`config.mk`:
```
export PLATFORM = ihp-sg13g2
export DESIGN_NAME = oam_dma
export DESIGN_NICKNAME = d
export VERILOG_FILES = /design/src/rtl/nes_bus_pkg.sv /design/src/rtl/oam_dma.sv
export SDC_FILE = /design/constraint.sdc
export NUM_CORES = 1
export LEC_CHECK = 0
export ABC_AREA = 1
export BUFFER_PORTS_ARGS = -buffer_cell sg13g2_buf_2
export CORE_MARGIN = 24
export CORE_UTILIZATION = 40
export DETAILED_ROUTE_END_ITERATION = 6
export PLACE_DENSITY = 0.71
export SLEW_MARGIN = 20
export SYNTH_ARGS = -nofsm -noshare
export SYNTH_HDL_FRONTEND = slang
export SYNTH_SLANG_ARGS = --single-unit
export TNS_END_PERCENT = 100
```
`constraint.sdc`:
```
create_clock -name I_clock -period 2.9 [get_ports I_clock]
set_clock_uncertainty 0.1 [all_clocks]
set_input_delay 0 -clock I_clock [delete_from_list [all_inputs] [get_ports I_clock]]
set_output_delay 0 -clock I_clock [all_outputs]
set_load 0.01 [all_outputs]
```
`src/rtl/nes_bus_pkg.sv`:
```
// Shared NES host-bus definitions: address map, DMA state encoding and bus-cycle parity.
package nes_bus_pkg;

   typedef enum logic [2:0] {
      IDLE,
      HALT,
      ALIGN,
      READ,
      WRITE,
      DONE
   } dma_state_t;

   typedef enum logic {
      GET = 1'b0,
      PUT = 1'b1
   } parity_t;

   localparam logic [15:0] ADDR_RAM     = 16'h0000;
   localparam logic [15:0] ADDR_PPU     = 16'h2000;
   localparam logic [15:0] ADDR_DMA     = 16'h4014;
   localparam logic [15:0] ADDR_OAMDATA = 16'h2004;

endpackage

```
`src/rtl/oam_dma.sv`:
```
// Sprite DMA controller and host-bus arbiter: halts the core on a $4014 write and
// copies one 256-byte page to the PPU OAM data port, then hands the bus back.
//
// state | meaning
// IDLE  | CPU owns the bus, waiting for a write to the trigger register
// HALT  | ready dropped, CPU still finishing writes until its first read cycle
// ALIGN | one dummy cycle so the first DMA read lands on a GET cycle
// READ  | GET cycle: read source byte {page,index}
// WRITE | PUT cycle: write latched byte to the OAM data port
// DONE  | last byte written, release the core on the next strobe
module oam_dma
   import nes_bus_pkg::*;
#(
   parameter logic [15:0] P_dma_reg  = ADDR_DMA,
   parameter logic [15:0] P_oam_port = ADDR_OAMDATA
) (
   input  logic        I_clock,
   input  logic        I_reset,
   input  logic        I_phy2,
   input  logic [15:0] I_cpu_addr,
   input  logic        I_cpu_rdwr,
   input  logic [7:0]  I_cpu_wr_data,
   output logic        O_cpu_ready,
   output logic [15:0] O_bus_addr,
   output logic        O_bus_rdwr,
   output logic [7:0]  O_bus_wr_data,
   input  logic [7:0]  I_bus_rd_data,
   output logic        O_dma_active
);

   dma_state_t state_q;
   parity_t    parity_q;
   logic [7:0] index_q;
   logic [7:0] index_d;
   logic [7:0] page_q;
   logic [7:0] data_q;
   logic       ready_q;
   logic       active_q;
   logic       trigger;

   assign trigger = (I_cpu_addr == P_dma_reg) && !I_cpu_rdwr;
   assign index_d = index_q + 8'd1;

   always_ff @(posedge I_clock) begin
      if (I_reset) begin
         state_q  <= IDLE;
         parity_q <= GET;
         index_q  <= '0;
         page_q   <= '0;
         data_q   <= '0;
         ready_q  <= 1'b1;
         active_q <= 1'b0;
      end else if (I_phy2) begin
         parity_q <= (parity_q == GET) ? PUT : GET;
         case (state_q)
            IDLE: begin
               if (trigger) begin
                  page_q  <= I_cpu_wr_data;
                  index_q <= '0;
                  ready_q <= 1'b0;
                  state_q <= HALT;
               end
            end
            HALT: begin
               // The first read strobe is where the core actually stalls.
               if (I_cpu_rdwr) begin
                  active_q <= 1'b1;
                  state_q  <= (parity_q == GET) ? ALIGN : READ;
               end
            end
            ALIGN: state_q <= READ;
            READ: begin
               data_q  <= I_bus_rd_data;
               state_q <= WRITE;
            end
            WRITE: begin
               index_q <= index_d;
               state_q <= (index_q == 8'hFF) ? DONE : READ;
            end
            DONE: begin
               ready_q  <= 1'b1;
               active_q <= 1'b0;
               state_q  <= IDLE;
            end
            default: state_q <= IDLE;
         endcase
      end
   end

   always_comb begin
      O_bus_addr    = I_cpu_addr;
      O_bus_rdwr    = I_cpu_rdwr;
      O_bus_wr_data = I_cpu_wr_data;
      case (state_q)
         READ: begin
            O_bus_addr = {page_q, index_q};
            O_bus_rdwr = 1'b1;
         end
         WRITE: begin
            O_bus_addr    = P_oam_port;
            O_bus_rdwr    = 1'b0;
            O_bus_wr_data = data_q;
         end
         default: ;
      endcase
   end

   assign O_cpu_ready  = ready_q;
   assign O_dma_active = active_q;

endmodule

```
==> summary by stage <==
Drt
The number of violations reported at the end of detailed-routing iteration 0 is roughly 120. For this run, the detailed router's first-pass iteration total came to 6. The remaining routing DRC violations is 0. After detailed routing, the total wire length is between 8000 and 9000 um. The detail route stage leaves a number of antenna-violating nets equal to 0. Dividing the detail-routed via count by the number of cells gives between 5 and 6. The routed wirelength normalized by instance count is 20.9 um. Detailed routing inserted a total of between 2k and 2.5k vias.

Die
The region available for standard cell placement spans roughly 8500 um2. The die span in x is around 140 um. The die covers 20,200 um2. The initialized floorplan defines 24 standard-cell rows.

The top-level I/O count is 63. The count of inserted tapcells is 0. The initial utilization of the core area, before any placement, comes to 0.415. The vertical die dimension is approximately 140 um.

Synth
The cell area that synthesis handed to floorplanning was 3540 um2. The synthesis warning total is 1. The synthesis-stage register bit count is 30.

The register area share after synthesis is 0.415. Counting every instance in the synthesized netlist gives around 280. The netlist uses 26 different library cells. The synthesized area per cell is 12.7 um2.

Cells and area
After the flow finishes, the layout carries non-filler instances totaling ~400. The proportion of layout cells with a drive suffix above 1 is 0.218. The synthesis-to-finish area growth is 32.9%.

The number of nets in the layout is 440. The antenna diode instance count is 0. Leaving out fill and tap cells, the most frequent cell in the layout is sg13g2_nand2_1. The top cell types in the final layout, fill and taps aside, are sg13g2_nand2_1, sg13g2_buf_2, sg13g2_inv_1. At the end of the flow the core is filled with cells to 0.552.

With fillers left out, the area of the finished cells amounts to ~4700 um2.

Critical path
The master of the slowest instance on the critical path is sg13g2_dlygate4sd3_1. The worst setup path is captured at a flop. The library cell appearing most often on the critical path is sg13g2_buf_1. The top cell family by delay on the critical path is buffers and inverters.

The sort of element at the start of the critical path is a flop. Data on the critical path arrives at its endpoint at between 1500 and 2000 ps. At the worst endpoint, the required time is 2910 ps. In this design, the stage delay of the slowest critical-path cell is roughly 380 ps. The top fanout value on the critical path is 7. The signal on the critical path passes through buf_1 -> nor3_2 -> nand2_2 -> buf_1 -> o21ai_1 -> a21oi_1 -> dlygate4sd3_1. The worst setup path is of the reg2reg kind. The total buffers and inverters traversed by the critical path is 3.

Min path
The class of the tightest hold or removal check is in2reg.

Clocking
The post-cts sizing count is 0. The number of buffers inserted to repair setup after CTS is 0. The post-cts hold buffer count is 19. The total clock buffers created by CTS is 9. The clock sink count is 30. The largest buffer count on any clock path is 2.

The later pin in the worst-skew pair is clocked with a latency of 230 ps. The clock tree from TritonCTS is built. After clock tree synthesis, the clock-pin slew on the worst setup and hold paths is about 40 ps. The maximum level of the CTS H-tree is 3.

The cell chosen for the clock root is sg13g2_buf_4.

STA
The final critical-path share of the clock period is 0.553. The final max-slew violation count was 0. For the pin with the worst max-slew slack, the measured transition is roughly 250 ps. Setup repair after global routing left no endpoint under its margin. In this run the tightest slew margin relative to its limit is 0.902.

The peak clock frequency supported by timing is around 620 MHz. The number of failing hold endpoints at the final stage is 0. After layout, the minimum clock period comes to between 1500 and 2000 ps. The worst hold-check slack is ~73 ps. In the final timing run, aggregate negative setup slack is 0 ps. The slack of the critical path is around 1300 ps. The number of max-fanout violations in the final report was 0. The total setup violations reported at the end of the flow is 0.

Placement
The last weighted congestion value of the routability-driven placer is between 0.5 and 0.6. Prior to clock tree synthesis, the placed netlist has a worst setup slack of between 1500 and 2000 ps. The half-perimeter wire length after placement is roughly 6800 um. Including well taps, the total number of placed cells is around 370. After detailed placement, the total cell area comes to between 4000 and 5000 um2. The total of buffers placed on input and output ports is 62.

Flow run
The tool flagged a number of max-cap violations equal to 0.

GRT
The leftover overflow at the end of global routing is 0. The aggregate global-route resource usage is 0.0585. The initial antenna violation count is 0. The via count of the first global-routing pass is ~2.2k.

The wire length of the first global-routing pass is between 10,000 and 15,000 um. Entering global routing, the biggest net connects 9 pins.

Pwr
Total power for the finished layout comes to 856 uW. The power density over cell area is 182 nW/um2. The leakage component of the power is 261 nW. The worst voltage drop across the vdd grid is between 1.5 and 2 mV.

Outcome
The flow ran to the end, and the final reports show no timing, DRC or antenna violations.
[Yosys cell counts]
| library cell | count | area share |
|---|---|---|
| sg13g2_buf_4 | 4 | 0.016 |
| sg13g2_tiehi | 1 | 0.0020 |
| sg13g2_nor2_2 | 6 | 0.018 |
| sg13g2_buf_8 | 1 | 0.0067 |
| sg13g2_nor2b_1 | 2 | 0.0051 |
| sg13g2_xnor2_1 | 1 | 0.0041 |
| sg13g2_a21oi_1 | 22 | 0.056 |
| sg13g2_inv_1 | 35 | 0.054 |
| sg13g2_o21ai_1 | 32 | 0.082 |
| sg13g2_a21o_1 | 1 | 0.0036 |
| sg13g2_nand2_2 | 7 | 0.022 |
| sg13g2_buf_16 | 1 | 0.013 |
| sg13g2_a22oi_1 | 2 | 0.0061 |
| sg13g2_nor2_1 | 35 | 0.072 |
| sg13g2_inv_2 | 1 | 0.0020 |
| sg13g2_nand4_1 | 1 | 0.0031 |
| sg13g2_buf_2 | 2 | 0.0051 |
| sg13g2_buf_1 | 4 | 0.0082 |
| sg13g2_nor3_2 | 2 | 0.0092 |
| sg13g2_nor3_1 | 8 | 0.020 |
| sg13g2_dfrbpq_1 | 30 | 0.41 |
| sg13g2_nand3_1 | 12 | 0.031 |
| sg13g2_and2_1 | 2 | 0.0051 |
| sg13g2_nand2_1 | 63 | 0.13 |
| sg13g2_a21oi_2 | 1 | 0.0041 |
| sg13g2_nand2b_1 | 3 | 0.0077 |
[tightest hold or removal path: cells and delay by family]
kind	cells	cell delay, ps
and+or+nand+nor	2	190
buffers and inverters	2	110
AOI/OAI and AO/OA	1	60
[metal layers]
layer	GRT usage	wire length, um	vias up
Metal2	0.144	4330	902
Metal4	0	180	0
Metal3	0.0960	3920	42
Metal5	0	0	-
Metal1	-	-	1131
[worst paths after layout]
| path | from | depth (start not counted) | slack, ps | end |
|---|---|---|---|---|
| setup / recovery | state_q[2] | 7 | 1300 | data_q[6] |
| hold / removal | I_cpu_rdwr | 5 | 70 | state_q[1] |
| setup reg to reg | state_q[2] | 7 | 1300 | data_q[6] |
| hold reg to reg | index_q[7] | 2 | 190 | index_q[7] |
[sequential cells by signal, summed over array words and instances (netlist names)]
signal and count:
O_cpu_ready 1, O_dma_active 1, data_q 8, index_q 8, page_q 8, parity_q 1
state_q 3
[cell type report]
cell class                      instances  area [um2]
Clock buffer                            9         131
Sequential cell                        30        1470
Inverter                               36         198
Timing Repair Buffer                   97         989
Multi-Input combinational cell        200        1690
Tie cell                               30         218
Clock inverter                          2        10.9
Fill cell                             505        3820
[cell families (layout without fill, tap and decap cells)]
| kind of cell | Yosys count | in the layout | synth area share |
|---|---|---|---|
| compound gates | 58 | 58 | 0.152 |
| xor+xnor | 1 | 1 | 0.00410 |
| buf+inv | 48 | 144 | 0.105 |
| flops | 30 | 30 | 0.415 |
| other cells | 1 | 30 | 0.00205 |
| simple gates | 141 | 141 | 0.322 |
[where the power goes]
group	internal [mW]	switching (mW)
combinational	0.0412	0.0369
sequential	0.558	0.000492
clock	0.115	0.103
total	0.714	0.141
No activity file was read; power rests on OpenSTA's default activity.
